## src/rtl/id_ex_stage.sv

```systemverilog
// ID/EX pipeline register with EX-side forwarding, operand select and load-use detect.
// Ports:
//   clk, reset (sync, active-high), stall (hold), flush (load bubble)
//   id_*            decoded instruction fields and control from ID
//   exmem_*/memwb_* forwarding sources from later stages
//   alu_a/alu_b/alu_ctrl  ALU operand bus; store_data forwarded rt value
//   dest_reg, branch_target, ex_* control bits for EX and beyond
//   load_use_stall  hazard request back to IF/ID (combinational)
module id_ex_stage #(
    parameter int unsigned WIDTH = 32,
    parameter int unsigned RADDR = 5
) (
    input  logic             clk,
    input  logic             reset,
    input  logic             stall,
    input  logic             flush,
    input  logic             id_valid,
    input  logic [WIDTH-1:0] id_pc4,
    input  logic [WIDTH-1:0] id_rs_data,
    input  logic [WIDTH-1:0] id_rt_data,
    input  logic [WIDTH-1:0] id_imm,
    input  logic [4:0]       id_shamt,
    input  logic [RADDR-1:0] id_rs,
    input  logic [RADDR-1:0] id_rt,
    input  logic [RADDR-1:0] id_rd,
    input  logic [3:0]       id_alu_ctrl,
    input  logic             id_alu_src,
    input  logic             id_shift_src,
    input  logic             id_reg_dst,
    input  logic             id_reg_write,
    input  logic             id_mem_read,
    input  logic             id_mem_write,
    input  logic             id_mem_to_reg,
    input  logic             id_branch,
    input  logic             exmem_reg_write,
    input  logic [RADDR-1:0] exmem_rd,
    input  logic [WIDTH-1:0] exmem_result,
    input  logic             memwb_reg_write,
    input  logic [RADDR-1:0] memwb_rd,
    input  logic [WIDTH-1:0] memwb_result,
    output logic [WIDTH-1:0] alu_a,
    output logic [WIDTH-1:0] alu_b,
    output logic [3:0]       alu_ctrl,
    output logic [WIDTH-1:0] store_data,
    output logic [RADDR-1:0] dest_reg,
    output logic [WIDTH-1:0] branch_target,
    output logic             ex_valid,
    output logic             ex_reg_write,
    output logic             ex_mem_read,
    output logic             ex_mem_write,
    output logic             ex_mem_to_reg,
    output logic             ex_branch,
    output logic             load_use_stall
);

    localparam int unsigned SHAMT_W = 5;
    localparam logic [3:0]  ALU_ADD = 4'b0010;

    logic [WIDTH-1:0] ex_pc4;
    logic [WIDTH-1:0] ex_rs_data;
    logic [WIDTH-1:0] ex_rt_data;
    logic [WIDTH-1:0] ex_imm;
    logic [4:0]       ex_shamt;
    logic [RADDR-1:0] ex_rs;
    logic [RADDR-1:0] ex_rt;
    logic [RADDR-1:0] ex_rd;
    logic [3:0]       ex_alu_ctrl;
    logic             ex_alu_src;
    logic             ex_shift_src;
    logic             ex_reg_dst;

    logic [WIDTH-1:0] fwd_rs;
    logic [WIDTH-1:0] fwd_rt;

    // Pipeline register; a bubble is identical to the reset contents and uses the add code.
    always_ff @(posedge clk) begin
        if (reset || flush) begin
            ex_valid      <= 1'b0;
            ex_pc4        <= '0;
            ex_rs_data    <= '0;
            ex_rt_data    <= '0;
            ex_imm        <= '0;
            ex_shamt      <= '0;
            ex_rs         <= '0;
            ex_rt         <= '0;
            ex_rd         <= '0;
            ex_alu_ctrl   <= ALU_ADD;
            ex_alu_src    <= 1'b0;
            ex_shift_src  <= 1'b0;
            ex_reg_dst    <= 1'b0;
            ex_reg_write  <= 1'b0;
            ex_mem_read   <= 1'b0;
            ex_mem_write  <= 1'b0;
            ex_mem_to_reg <= 1'b0;
            ex_branch     <= 1'b0;
        end else if (!stall) begin
            ex_valid      <= id_valid;
            ex_pc4        <= id_pc4;
            ex_rs_data    <= id_rs_data;
            ex_rt_data    <= id_rt_data;
            ex_imm        <= id_imm;
            ex_shamt      <= id_shamt;
            ex_rs         <= id_rs;
            ex_rt         <= id_rt;
            ex_rd         <= id_rd;
            ex_alu_ctrl   <= id_alu_ctrl;
            ex_alu_src    <= id_alu_src;
            ex_shift_src  <= id_shift_src;
            ex_reg_dst    <= id_reg_dst;
            ex_reg_write  <= id_reg_write;
            ex_mem_read   <= id_mem_read;
            ex_mem_write  <= id_mem_write;
            ex_mem_to_reg <= id_mem_to_reg;
            ex_branch     <= id_branch;
        end
    end

    // Forwarding: youngest producer (EX/MEM) wins; $zero is never forwarded.
    always_comb begin
        fwd_rs = ex_rs_data;
        if (ex_rs != '0 && exmem_reg_write && exmem_rd == ex_rs) begin
            fwd_rs = exmem_result;
        end else if (ex_rs != '0 && memwb_reg_write && memwb_rd == ex_rs) begin
            fwd_rs = memwb_result;
        end

        fwd_rt = ex_rt_data;
        if (ex_rt != '0 && exmem_reg_write && exmem_rd == ex_rt) begin
            fwd_rt = exmem_result;
        end else if (ex_rt != '0 && memwb_reg_write && memwb_rd == ex_rt) begin
            fwd_rt = memwb_result;
        end
    end

    // Operand select and EX-side derived values.
    assign alu_a         = ex_shift_src ? {{(WIDTH-SHAMT_W){1'b0}}, ex_shamt} : fwd_rs;
    assign alu_b         = ex_alu_src ? ex_imm : fwd_rt;
    assign alu_ctrl      = ex_alu_ctrl;
    assign store_data    = fwd_rt;
    assign dest_reg      = ex_reg_dst ? ex_rd : ex_rt;
    assign branch_target = ex_pc4 + {ex_imm[WIDTH-3:0], 2'b00};

    // Load in EX whose destination is read by the instruction in ID.
    assign load_use_stall = ex_valid & ex_mem_read & (ex_rt != '0)
                          & ((ex_rt == id_rs) | (ex_rt == id_rt));

endmodule

```

## config.mk

```make
export PLATFORM = ihp-sg13g2
export DESIGN_NAME = id_ex_stage
export DESIGN_NICKNAME = d
export VERILOG_FILES = /design/src/rtl/id_ex_stage.sv
export SDC_FILE = /design/constraint.sdc
export NUM_CORES = 1
export LEC_CHECK = 0
export BUFFER_PORTS_ARGS = -buffer_cell sg13g2_buf_2
export CAP_MARGIN = 40
export CORE_UTILIZATION = 53
export CTS_CLUSTER_DIAMETER = 80
export DETAILED_ROUTE_END_ITERATION = 10
export GPL_TIMING_DRIVEN = 0
export PLACE_DENSITY = 0.79
export SLEW_MARGIN = 0
export SYNTH_ARGS = -nofsm -noshare
export SYNTH_HDL_FRONTEND = slang
export SYNTH_SLANG_ARGS = --single-unit
```

## constraint.sdc

```tcl
create_clock -name clk -period 2.3 [get_ports clk]
set_clock_uncertainty 0.1 [all_clocks]
set_input_delay 0.46 -clock clk [delete_from_list [all_inputs] [get_ports clk]]
set_output_delay 0.46 -clock clk [all_outputs]
set_load 0.02 [all_outputs]
```

==> flow_summary.rst, run 1 <==
.. list-table::
   :header-rows: 1

   * - Metric
     - Value
   * - Run status
     - finished with violations
   * - Violations in the final reports
     - fanout limit, setup timing
   * - Power spent charging and discharging nets
     - 1.51 mW
   * - Detailed-routing iteration count for the pre-antenna-repair pass
     - 5
   * - Finished Core Util
     - 0.803
   * - Die Y
     - 229 microns
   * - DRC
     - 0
   * - Global-route usage over all layers
     - 0.153
   * - Worst hold slack across all endpoints
     - 169 ps
   * - Leakage power
     - 744 nW
   * - DIE AREA
     - 0.0526 sq mm
   * - Sequential fraction of the synthesis area
     - 0.394
   * - Fraction of layout instances using a drive strength above 1
     - 0.320
   * - Part of the cycle the worst path needs
     - 1.20
   * - Wire length of the first global-routing pass
     - 90700 microns
   * - Maximum clock frequency
     - 362 MHz
   * - Depth of the CTS H-tree
     - 5
   * - Total negative slack for setup checks
     - -10920 ps
   * - Nature of the critical path endpoint
     - output pin
   * - Power Internal
     - 6.41 mW
   * - Signed area change from the synthesized netlist to the final layout
     - 49.9%
   * - Final slew viol count
     - 0
   * - Fillcell total
     - 1453
   * - Detail-routed net length per standard cell
     - 31.0 microns
   * - Data arrival, critical path
     - 2200 ps
   * - Min-Delay Path Class
     - input pin to register
   * - Placed cell count
     - 1960
   * - Dpl ws
     - -632 ps
   * - Fraction of power consumed by combinational cells
     - 0.118
   * - Hold Violations, Final
     - 0
   * - Clock transition at path regs
     - 30 ps
   * - Crit path time final
     - 2760 ps
   * - Top cell type by total area after synthesis
     - sg13g2_dfrbpq_1
   * - Initial antenna violation count
     - 0
   * - Number of sinks handled by clock tree synthesis
     - 161
   * - Total placed instance area
     - 0.0252 sq mm
   * - Fraction of synthesized cell area taken by the top area cell type
     - 0.394
   * - Root Buffer
     - sg13g2_buf_8
   * - Reg power frac
     - 0.498
   * - VDD IR-drop max
     - 8.43 mV
   * - Number of standard-cell rows in the floorplan
     - 51
   * - Largest net degree at the start of global routing
     - 17
   * - Transition time of the tightest slew-check pin
     - 369 ps
   * - Commonest register cell after synthesis
     - sg13g2_dfrbpq_1
   * - Dpl hpwl
     - 48500 microns
   * - Standard cell core area
     - 0.0374 sq mm
   * - Initial drt markers
     - 1107
   * - Number of well-tap cells placed
     - 0
   * - Layout Cell Area excl Fill
     - 0.0300 sq mm
   * - Starting density of the core
     - 0.536
   * - Overall overflow remaining after global route
     - 0
   * - Boundary pin count
     - 385
   * - Via count of the first global-routing pass
     - 12100
   * - Number of diodes added for antenna fixing
     - 0
   * - Post-detailed-routing wire length
     - 66100 microns
   * - Count of antenna-violating nets left after detailed routing
     - 0
   * - Die Span X
     - 229 microns
   * - Kind of critical path
     - register to output pin
   * - Final-report setup violation count
     - 103
   * - Switching part of the total
     - 0.191
   * - Startpoint class of the critical path
     - register
   * - CP max FO
     - 4
   * - Maxcap violations
     - 0
   * - Routability congestion estimate
     - 0.605
   * - Number of max-fanout violations in the final report
     - 1
   * - Average instance area after synthesis
     - 14.9 sq um
   * - Final cell count without fillers
     - 2133
   * - Maximum number of buffers from clock root to sink
     - 3
   * - TritonCTS buffer count
     - 49
   * - Proportion of power drawn by the clock network
     - 0.384
   * - Dominant cells by area after synthesis
     - sg13g2_dfrbpq_1, sg13g2_mux2_1, sg13g2_a21oi_1
   * - Clock tree from TritonCTS
     - done
   * - Count of state elements after synthesis
     - 161
   * - Count of distinct cell types in the synthesized netlist
     - 38
   * - Yosys warning total
     - 1
   * - Worst skew pair latency
     - 370 ps
   * - Vias/cell
     - 5.94
   * - Gate count after technology mapping
     - 1341
   * - Number of vias after detailed routing
     - 12700
   * - Port buffer count
     - 383
   * - Unrepaired setup endpoints after global routing
     - true
   * - Required time of the critical path
     - 1740 ps
   * - Summed instance area of the synthesized netlist
     - 0.0200 sq mm
   * - Final setup margin
     - -462 ps
   * - Power per cell area
     - 264 mW/mm^2
   * - Total Power
     - 7.92 mW
   * - Max-slew headroom
     - 0.853
   * - Nets
     - 2375
## path summary, 6_finish.rpt
check / from / to / slack (ps) / cells past startpoint
max: ex_imm[9]$_SDFFE_PP0N_ / branch_target[31] / -460 / 14
min: id_pc4[24] / ex_pc4[24]$_SDFFE_PP0N_ / 170 / 3
max reg2reg: ex_alu_src$_SDFFE_PP0N_ / ex_alu_src$_SDFFE_PP0N_ / 1430 / 3
min reg2reg: ex_rs_data[30]$_SDFFE_PP0N_ / ex_rs_data[30]$_SDFFE_PP0N_ / 200 / 2
## layer usage
| layer | GRT usage | routed length (microns) | share of wire | up-vias |
|---|---|---|---|---|
| Metal5 | 0 | 67 | 0.0010 | - |
| Metal4 | 0.0140 | 6260 | 0.095 | 11 |
| Metal3 | 0.235 | 27400 | 0.41 | 802 |
| Metal2 | 0.379 | 32300 | 0.49 | 5841 |
| Metal1 | - | - | - | 6023 |
## cell type report
cell class	instances	area (sq um)	share of cell area
buffer	107	1330	0.0442
clock buffer	49	1500	0.0501
clock inverter	1	5.44	0.000181
inverter	11	59.9	0.00200
multi-input combinational	1035	11300	0.376
sequential	161	7940	0.265
tie	161	1170	0.0389
timing repair buffer	608	6710	0.224
## worst max-delay path: stages, from the launching register on
cell and delay [ps]:
sg13g2_dfrbpq_1 180, sg13g2_buf_8 80, sg13g2_and2_2 110, sg13g2_nor3_2 40, sg13g2_o21ai_1 180, sg13g2_nand3_1 190
sg13g2_a221oi_1 160, sg13g2_buf_2 120, sg13g2_o21ai_1 60, sg13g2_buf_2 90, sg13g2_o21ai_1 110, sg13g2_and2_2 180
sg13g2_a21oi_2 40, sg13g2_nor4_2 150, sg13g2_buf_2 140
## layout by cell type (no fill, tap or decap), drive strengths merged
cell type,count
a21o,7
a21oi,191
a221oi,5
a22oi,9
and2,19
and4,1
buf,764
dfrbpq,161
inv,12
mux2,134
nand2,190
nand2b,164
nand3,20
nand3b,1
nand4,6
nor2,93
nor2b,2
nor3,45
nor4,9
o21ai,36
or2,12
or3,1
tiehi,161
xnor2,52
xor2,38
## power groups by stage
| stage | Sequential (mW) | Combinational [mW] | Clock, mW |
|---|---|---|---|
| detailed placement | 3.96 | 0.805 | 0 |
| finish | 3.94 | 0.938 | 3.04 |
| global route | 3.95 | 1.00 | 3.18 |
| CTS | 3.94 | 0.865 | 3.05 |
| global placement | 3.96 | 0.763 | 0 |
| floorplan | 3.95 | 0.444 | 0 |
## synthesized netlist by cell type, types with 2 or more instances
library cell     number
sg13g2_a21oi_2        2
sg13g2_buf_4          7
sg13g2_nor2_2         2
sg13g2_nor2_1        91
sg13g2_a21oi_1      189
sg13g2_or2_1         10
sg13g2_buf_16         3
sg13g2_xor2_1        38
sg13g2_a22oi_1        9
sg13g2_and2_1        18
sg13g2_mux2_1       134
sg13g2_nor3_1        44
sg13g2_nor4_1         8
sg13g2_a221oi_1       5
sg13g2_nand2_1      189
sg13g2_o21ai_1       36
sg13g2_buf_8         11
sg13g2_xnor2_1       52
sg13g2_a21o_1         6
sg13g2_dfrbpq_1     161
sg13g2_nand3_1       20
sg13g2_buf_2          8
sg13g2_or2_2          2
sg13g2_buf_1        104
sg13g2_nand4_1        6
sg13g2_inv_1         11
sg13g2_nand2b_1     164
## cell families after synthesis
group,Yosys count,share of synthesized area
AND/OR/NAND/NOR,563,0.233
other,1,0.000363
multiplexers,134,0.121
XOR/XNOR,90,0.0653
flip-flops,161,0.394
AO/OA/AOI/OAI,248,0.116
buffers and inverters,144,0.0692
## what timing repair did
action,in CTS,in global routing
endpoints found under the setup margin,116,118
pin swaps,55,72
resized for setup,199,159
hold endpoints to repair,0,0
setup buffers,111,58
hold buffers,0,0
(Power assumes the default switching activity.)
==> run 2: changes to the inputs <==
==> constraint.sdc (replaced) <==
create_clock -name clk -period 2.85 [get_ports clk]
set_clock_uncertainty 0.1 [all_clocks]
set_input_delay 0.57 -clock clk [delete_from_list [all_inputs] [get_ports clk]]
set_output_delay 0.57 -clock clk [all_outputs]
set_load 0.02 [all_outputs]
==> run 2 against run 1 <==
Net effect:
- the run still ends with fanout limit, setup timing unresolved
- non-clock buffer count down 77
- clock-buffer cell count unchanged
- flip-flop and latch count unchanged
- clock power down 19%
- global-route usage down 0.91 points
- worst setup slack better by 360 ps
- cell count down 3.6%
- via count down 7.2%
- core utilization down 7.5 points
- cell area down 9.3%
- sequential power down 19%
- die area unchanged
- critical path type unchanged
- largest cell class unchanged
==> flow_summary.rst, run 2 (same netlist as run 1, synthesis figures left out) <==
.. list-table::
   :header-rows: 1

   * - Metric
     - Value
   * - Run status
     - finished with violations (unchanged)
   * - Violations in the final reports
     - fanout limit, setup timing (unchanged)
   * - Metal3 wire len
     - 26100 microns (was 27400 microns)
   * - Total Power
     - 6.29 mW (was 7.92 mW)
   * - Hold-fix buffers, CTS
     - 0 (unchanged)
   * - Fraction of layout instances using a drive strength above 1
     - 0.256 (was 0.320)
   * - FF-to-FF Start
     - ex_alu_src$_SDFFE_PP0N_ (unchanged)
   * - Final-report setup violation count
     - 5 (was 103)
   * - Transition time of the tightest slew-check pin
     - 356 ps (was 369 ps)
   * - DRC
     - 0 (unchanged)
   * - Nets
     - 2298 (was 2375)
   * - Clock transition at path regs
     - 30 ps (about the same)
   * - Total placed instance area
     - 0.0252 sq mm (unchanged)
   * - Required time of the critical path
     - 2180 ps (was 1740 ps)
   * - Wire length of the first global-routing pass
     - 85300 microns (was 90700 microns)
   * - Count of antenna-violating nets left after detailed routing
     - 0 (unchanged)
   * - Leading cell type in the layout, fill and taps excluded
     - sg13g2_buf_2 (unchanged)
   * - Metal2 Wirelength
     - 29400 microns (was 32300 microns)
   * - Worst skew pair latency
     - 360 ps (was 370 ps)
   * - Metal3 Track Usage GR
     - 0.229 (was 0.235)
   * - Port buffer count
     - 383 (unchanged)
   * - Routability congestion estimate
     - 0.605 (unchanged)
   * - Worst hold slack across all endpoints
     - 200 ps (was 169 ps)
   * - Max-slew headroom
     - 0.858 (was 0.853)
   * - Number of diodes added for antenna fixing
     - 0 (unchanged)
   * - Post-detailed-routing wire length
     - 59900 microns (was 66100 microns)
   * - Kind of critical path
     - register to output pin (unchanged)
   * - Maximum clock frequency
     - 339 MHz
   * - Register-to-register path setup slack
     - 1970 ps (was 1430 ps)
   * - Largest net degree at the start of global routing
     - 17 (unchanged)
   * - Dpl ws
     - -302 ps (was -632 ps)
   * - Fillcell total
     - 1807 (was 1453)
   * - Via count of the first global-routing pass
     - 11500 (was 12100)
   * - DIE AREA
     - 0.0526 sq mm (unchanged)
   * - Finished Core Util
     - 0.728 (was 0.803)
   * - Total Metal4 wirelength after detailed routing
     - 4240 microns (was 6260 microns)
   * - Part of the cycle the worst path needs
     - 1.04
   * - CP max FO
     - 4 (unchanged)
   * - Initial drt markers
     - 879 (was 1107)
   * - Signed area change from the synthesized netlist to the final layout
     - 35.9% (was 49.9%)
   * - Number of cells on the worst reg-to-reg path
     - 3 (unchanged)
   * - Data arrival, critical path
     - 2280 ps (was 2200 ps)
   * - TritonCTS buffer count
     - 49 (unchanged)
   * - Min-Delay Path Depth
     - 2 (was 3)
   * - Maxcap violations
     - 0 (unchanged)
   * - Number of vias after detailed routing
     - 11800 (was 12700)
   * - Series of cell instances along the critical path
     - buf_8 -> buf_1 -> and2_1 -> a221oi_1 -> o21ai_1 -> a221oi_1 -> a221oi_1 -> buf_1 -> o21ai_1 -> buf_2 -> o21ai_1 -> and2_2 -> a21oi_2 -> nor4_2 -> buf_2 (was buf_8 -> and2_2 -> nor3_2 -> o21ai_1 -> nand3_1 -> a221oi_1 -> buf_2 -> o21ai_1 -> buf_2 -> o21ai_1 -> and2_2 -> a21oi_2 -> nor4_2 -> buf_2)
   * - Global routing Metal2 resource utilization
     - 0.349 (was 0.379)
   * - Die Y
     - 229 microns (unchanged)
   * - Number of well-tap cells placed
     - 0 (unchanged)
   * - Most heavily used metal layer in global routing
     - Metal2 (unchanged)
   * - Depth of the CTS H-tree
     - 5 (unchanged)
   * - Dpl hpwl
     - 48500 microns (unchanged)
   * - Hold Crit Start
     - ex_rs_data[30]$_SDFFE_PP0N_ (was id_pc4[24])
   * - CP startpoint
     - ex_pc4[14]$_SDFFE_PP0N_ (was ex_imm[9]$_SDFFE_PP0N_)
   * - Leakage power
     - 815 nW (was 744 nW)
   * - Final setup margin
     - -101 ps (was -462 ps)
   * - Number of standard-cell rows in the floorplan
     - 51 (unchanged)
   * - Root Buffer
     - sg13g2_buf_8 (unchanged)
   * - Max stage delay cell, worst path
     - sg13g2_a221oi_1 (was sg13g2_nand3_1)
   * - Maximum number of buffers from clock root to sink
     - 3 (unchanged)
   * - Detailed-routing iteration count for the pre-antenna-repair pass
     - 5 (unchanged)
   * - Startpoint class of the critical path
     - register (unchanged)
   * - Hold Violations, Final
     - 0 (unchanged)
   * - Metal4 Resource Use GR
     - 0.00996 (was 0.0140)
   * - Layout Cell Area excl Fill
     - 0.0272 sq mm (was 0.0300 sq mm)
   * - Top library cells by usage in the layout, fill and taps aside
     - sg13g2_buf_2, sg13g2_buf_1, sg13g2_nand2_1 (unchanged)
   * - Vias/cell
     - 5.72 (was 5.94)
   * - Starting density of the core
     - 0.536 (unchanged)
   * - Die Span X
     - 229 microns (unchanged)
   * - Biggest cell delay along the critical path
     - 230 ps (was 190 ps)
   * - Number of max-fanout violations in the final report
     - 1 (unchanged)
   * - Global-route usage over all layers
     - 0.144 (was 0.153)
   * - Clock tree from TritonCTS
     - done (unchanged)
   * - Unrepaired setup endpoints after global routing
     - true (unchanged)
   * - Number of sinks handled by clock tree synthesis
     - 161 (unchanged)
   * - Nature of the critical path endpoint
     - output pin (unchanged)
   * - Standard cell core area
     - 0.0374 sq mm (unchanged)
   * - VDD IR-drop max
     - 10.4 mV (was 8.43 mV)
   * - Min-Delay Path Class
     - register to register (was input pin to register)
   * - Initial antenna violation count
     - 0 (unchanged)
   * - Power per cell area
     - 231 mW/mm^2 (was 264 mW/mm^2)
   * - Final slew viol count
     - 0 (unchanged)
   * - Boundary pin count
     - 385 (unchanged)
   * - Overall overflow remaining after global route
     - 0 (unchanged)
   * - Crit path time final
     - 2950 ps
   * - Detail-routed net length per standard cell
     - 29.1 microns (was 31.0 microns)
==> run 2: path summary, 6_finish.rpt <==
| path | end |
|---|---|
| setup / recovery | branch_target[31] |
| hold / removal | ex_rs_data[30]$_SDFFE_PP0N_ |
| setup reg to reg | ex_alu_src$_SDFFE_PP0N_ |
| hold reg to reg | ex_rs_data[30]$_SDFFE_PP0N_ |
==> run 2: metal layers <==
| metal | part of all wire | vias to the layer above |
|---|---|---|
| Metal5 | 0.00094 | - |
| Metal4 | 0.071 | 8 |
| Metal3 | 0.44 | 530 |
| Metal2 | 0.49 | 5372 |
| Metal1 | - | 5857 |
==> run 2: power breakdown <==
part,switching [mW],total [mW],internal [mW]
registers,0.0359,3.18,3.14
clock network,0.783,2.45,1.66
logic,0.356,0.664,0.308
==> run 2: layout make-up <==
type	instances	area, sq um	share of cell area
plain buffers	113	1140	0.0421
multi-input cells	1035	10800	0.398
inverters	11	59.9	0.00220
clock buffers	49	1500	0.0553
clock inverters	1	5.44	0.000200
flip-flops and latches	161	7920	0.291
tie cells	161	1170	0.0429
repair buffers	525	4580	0.168
==> run 2: metrics by stage <==
stage | setup TNS [ps] | std cells
3_5_place_dp | -2330 | 1960
2_1_floorplan | 0 | 1501
3_3_place_gp | -711 | 1884
4_1_cts | -8.74 | 2022
5_1_grt | -1760 | 2056
6_report | -403 | 2056
==> run 2: what timing repair did <==
| action | 4_1_cts | 5_1_grt |
|---|---|---|
| setup buffers | 20 | 48 |
| endpoints found under the setup margin | 68 | 65 |
| resized for setup | 21 | 42 |
| pin swaps | 18 | 40 |
==> run 2: critical path: cells and delay by family (launching register included) <==
family / cells / cell delay, ps
AO/OA/AOI/OAI: 7 / 810
buffers and inverters: 5 / 510
flip-flops: 1 / 180
AND/OR/NAND/NOR: 3 / 420
==> run 3: changes to the inputs <==
--- a/config.mk
+++ b/config.mk
@@ -7,11 +7,12 @@
 export LEC_CHECK = 0
 export BUFFER_PORTS_ARGS = -buffer_cell sg13g2_buf_2
 export CAP_MARGIN = 40
-export CORE_UTILIZATION = 53
+export CORE_UTILIZATION = 49
 export CTS_CLUSTER_DIAMETER = 80
+export CTS_CLUSTER_SIZE = 4
 export DETAILED_ROUTE_END_ITERATION = 10
 export GPL_TIMING_DRIVEN = 0
-export PLACE_DENSITY = 0.79
+export PLACE_DENSITY = 0.74
 export SLEW_MARGIN = 0
 export SYNTH_ARGS = -nofsm -noshare
 export SYNTH_HDL_FRONTEND = slang
==> run 3 against run 2 <==
Net effect:
- the flow still finishes with violations (fanout limit, setup timing)
- global-route usage is 0.99 points lower
- total power grew 0.12%
- flip-flop and latch count unchanged
- largest cell class unchanged
- critical endpoint is now branch_target[28]
- clock-buffer cell count unchanged
- via count down 2.2%
==> flow_summary.rst, run 3 (same netlist as run 1, synthesis figures left out) <==
.. list-table::
   :header-rows: 1

   * - Metric
     - Value
   * - Min-Delay Path Depth
     - 2 (unchanged)
   * - Clock tree from TritonCTS
     - done (unchanged)
   * - Proportion of power drawn by the clock network
     - 0.390 (was 0.389)
   * - Overall overflow remaining after global route
     - 0 (unchanged)
   * - Routability congestion estimate
     - 0.594 (was 0.605)
   * - Hold-fix buffers, CTS
     - 0 (unchanged)
   * - Nets
     - 2298 (unchanged)
   * - Initial drt markers
     - 664 (was 879)
   * - Die Y
     - 237 microns (was 229 microns)
   * - Placed cell count
     - 1960 (unchanged)
   * - Crit path time final
     - 2950 ps (about the same)
   * - Part of the cycle the worst path needs
     - 1.03 (was 1.04)
   * - Depth of the CTS H-tree
     - 5 (unchanged)
   * - CP max FO
     - 6 (was 4)
   * - Required time of the critical path
     - 2180 ps (about the same)
   * - Number of well-tap cells placed
     - 0 (unchanged)
   * - Wire length of the first global-routing pass
     - 84500 microns (was 85300 microns)
   * - Fillcell total
     - 2072 (was 1807)
   * - Final setup margin
     - -95.1 ps (was -101 ps)
   * - Capture endpoint of the worst hold path
     - ex_mem_to_reg$_SDFFE_PP0N_ (was ex_rs_data[30]$_SDFFE_PP0N_)
   * - Final slew viol count
     - 0 (unchanged)
   * - Post-detailed-routing wire length
     - 59100 microns (was 59900 microns)
   * - Standard cell core area
     - 0.0404 sq mm (was 0.0374 sq mm)
   * - Data arrival, critical path
     - 2280 ps (about the same)
   * - FF-to-FF Start
     - ex_alu_src$_SDFFE_PP0N_ (unchanged)
   * - Number of standard-cell rows in the floorplan
     - 53 (was 51)
   * - TritonCTS buffer count
     - 49 (unchanged)
   * - Switching part of the total
     - 0.187 (about the same)
   * - Run status
     - finished with violations (unchanged)
   * - Top library cells by usage in the layout, fill and taps aside
     - sg13g2_buf_2, sg13g2_buf_1, sg13g2_nand2_1 (unchanged)
   * - Via count of the first global-routing pass
     - 11500 (about the same)
   * - Number of diodes added for antenna fixing
     - 0 (unchanged)
   * - Worst skew pair latency
     - 370 ps (was 360 ps)
   * - Detail-routed net length per standard cell
     - 28.8 microns (was 29.1 microns)
   * - Fraction of power consumed by combinational cells
     - 0.105 (was 0.106)
   * - Fraction of layout instances using a drive strength above 1
     - 0.257 (was 0.256)
   * - Hold Violations, Final
     - 0 (unchanged)
   * - Die Span X
     - 237 microns (was 229 microns)
   * - Unrepaired setup endpoints after global routing
     - true (unchanged)
   * - Maximum clock frequency
     - 340 MHz (was 339 MHz)
   * - Kind of critical path
     - register to output pin (unchanged)
   * - Reg power frac
     - 0.505 (about the same)
   * - Port buffer count
     - 383 (unchanged)
   * - Register-to-register path setup slack
     - 1960 ps (was 1970 ps)
   * - Clock transition at path regs
     - 30 ps (about the same)
   * - Endpoint of the lowest-slack register-to-register path
     - ex_alu_src$_SDFFE_PP0N_ (unchanged)
   * - Count of antenna-violating nets left after detailed routing
     - 0 (unchanged)
   * - Dpl hpwl
     - 48300 microns (was 48500 microns)
   * - Starting density of the core
     - 0.496 (was 0.536)
   * - Startpoint class of the critical path
     - register (unchanged)
   * - Power Internal
     - 5.12 mW (about the same)
   * - Detailed-routing iteration count for the pre-antenna-repair pass
     - 5 (unchanged)
   * - Largest net degree at the start of global routing
     - 17 (unchanged)
   * - VDD IR-drop max
     - 7.35 mV (was 10.4 mV)
   * - Initial antenna violation count
     - 0 (unchanged)
   * - Boundary pin count
     - 385 (unchanged)
   * - Vias/cell
     - 5.60 (was 5.72)
   * - Number of cells on the worst reg-to-reg path
     - 3 (unchanged)
   * - Number of max-fanout violations in the final report
     - 1 (unchanged)
   * - Hold Crit Start
     - ex_mem_to_reg$_SDFFE_PP0N_ (was ex_rs_data[30]$_SDFFE_PP0N_)
   * - Max-slew headroom
     - 0.865 (was 0.858)
   * - Global-route usage over all layers
     - 0.134 (was 0.144)
   * - DIE AREA
     - 0.0562 sq mm (was 0.0526 sq mm)
   * - Finished Core Util
     - 0.675 (was 0.728)
   * - Series of cell instances along the critical path
     - buf_8 -> and2_1 -> a221oi_1 -> o21ai_1 -> a221oi_1 -> a221oi_1 -> buf_2 -> o21ai_1 -> buf_1 -> nand2_2 -> buf_1 -> o21ai_1 -> xnor2_1 -> buf_2 (was buf_8 -> buf_1 -> and2_1 -> a221oi_1 -> o21ai_1 -> a221oi_1 -> a221oi_1 -> buf_1 -> o21ai_1 -> buf_2 -> o21ai_1 -> and2_2 -> a21oi_2 -> nor4_2 -> buf_2)
   * - Number of vias after detailed routing
     - 11500 (was 11800)
   * - Maxcap violations
     - 0 (unchanged)
   * - Biggest cell delay along the critical path
     - 220 ps (was 230 ps)
   * - Nature of the critical path endpoint
     - output pin (unchanged)
   * - Signed area change from the synthesized netlist to the final layout
     - 36.2% (was 35.9%)
   * - Violations in the final reports
     - fanout limit, setup timing (unchanged)
   * - Leakage power
     - 993 nW (was 815 nW)
   * - Root Buffer
     - sg13g2_buf_8 (unchanged)
   * - DRC
     - 0 (unchanged)
   * - Number of sinks handled by clock tree synthesis
     - 161 (unchanged)
   * - Min-Delay Path Class
     - register to register (unchanged)
   * - Transition time of the tightest slew-check pin
     - 339 ps (was 356 ps)
   * - Max stage delay cell, worst path
     - sg13g2_a221oi_1 (unchanged)
   * - Maximum number of buffers from clock root to sink
     - 3 (unchanged)
   * - Final cell count without fillers
     - 2056 (unchanged)
   * - Power per cell area
     - 231 mW/mm^2 (about the same)
   * - Leading cell type in the layout, fill and taps excluded
     - sg13g2_buf_2 (unchanged)
   * - Final-report setup violation count
     - 5 (unchanged)
   * - Power spent charging and discharging nets
     - 1.18 mW (was 1.17 mW)
==> run 3: cell type report <==
class                           instances  area (sq um)  area share
Inverter                               11          61.7     0.00226
Clock inverter                          1          5.44    0.000200
Buffer                                116          1180      0.0435
Tie cell                              161          1170      0.0429
Sequential cell                       161          7920       0.290
Timing Repair Buffer                  522          4580       0.168
Multi-Input combinational cell       1035         10800       0.398
Clock buffer                           49          1500      0.0552
==> run 3: per-stage QoR <==
stage / total power, mW / setup TNS, ps / cell area, sq um / hold slack [ps] / setup WS, ps
6_report: 6.30 / -275 / 27300 / 198 / -95.1
3_5_place_dp: 3.84 / -1940 / 25200 / 192 / -296
5_1_grt: 6.48 / -1940 / 27300 / 207 / -305
2_1_floorplan: 3.55 / 0 / 21200 / 173 / 449
3_3_place_gp: 3.81 / -131 / 24700 / 186 / -70.2
4_1_cts: 6.30 / -194 / 27000 / 200 / -56.3
==> run 3: worst max path at each step <==
stage,from,end,depth (start not counted)
after floorplan,exmem_rd[2],alu_a[11],8
after global placement,exmem_rd[2],alu_a[24],10
after detailed placement,exmem_rd[2],alu_a[24],12
after CTS,ex_pc4[14]$_SDFFE_PP0N_,branch_target[28],14
after global routing,ex_pc4[13]$_SDFFE_PP0N_,branch_target[30],14
final,ex_pc4[13]$_SDFFE_PP0N_,branch_target[28],14
==> run 3: power groups by stage <==
stage / Sequential (mW) / Combinational, mW / Clock (mW)
2_1_floorplan: 3.19 / 0.359 / 0
3_3_place_gp: 3.19 / 0.619 / 0
3_5_place_dp: 3.20 / 0.649 / 0
4_1_cts: 3.17 / 0.655 / 2.47
5_1_grt: 3.18 / 0.719 / 2.58
6_report: 3.18 / 0.663 / 2.46
==> run 3: timing repair <==
item | 4_1_cts | 5_1_grt
resized for setup | 16 | 47
setup buffers | 26 | 38
setup endpoints to repair | 69 | 63
pin swaps | 15 | 32
==> run 3: layer usage <==
metal	global-route usage	wire length [microns]
Metal3	0.215	26100
Metal2	0.325	30200
Metal4	0.00736	2770
Metal5	0	0
==> run 3: worst max-delay path, delay by kind of cell (launching register included) <==
kind            cells  cell delay [ps]
buf+inv             5              510
simple gates        2              130
flops               1              180
xor+xnor            1              110
compound gates      6              950
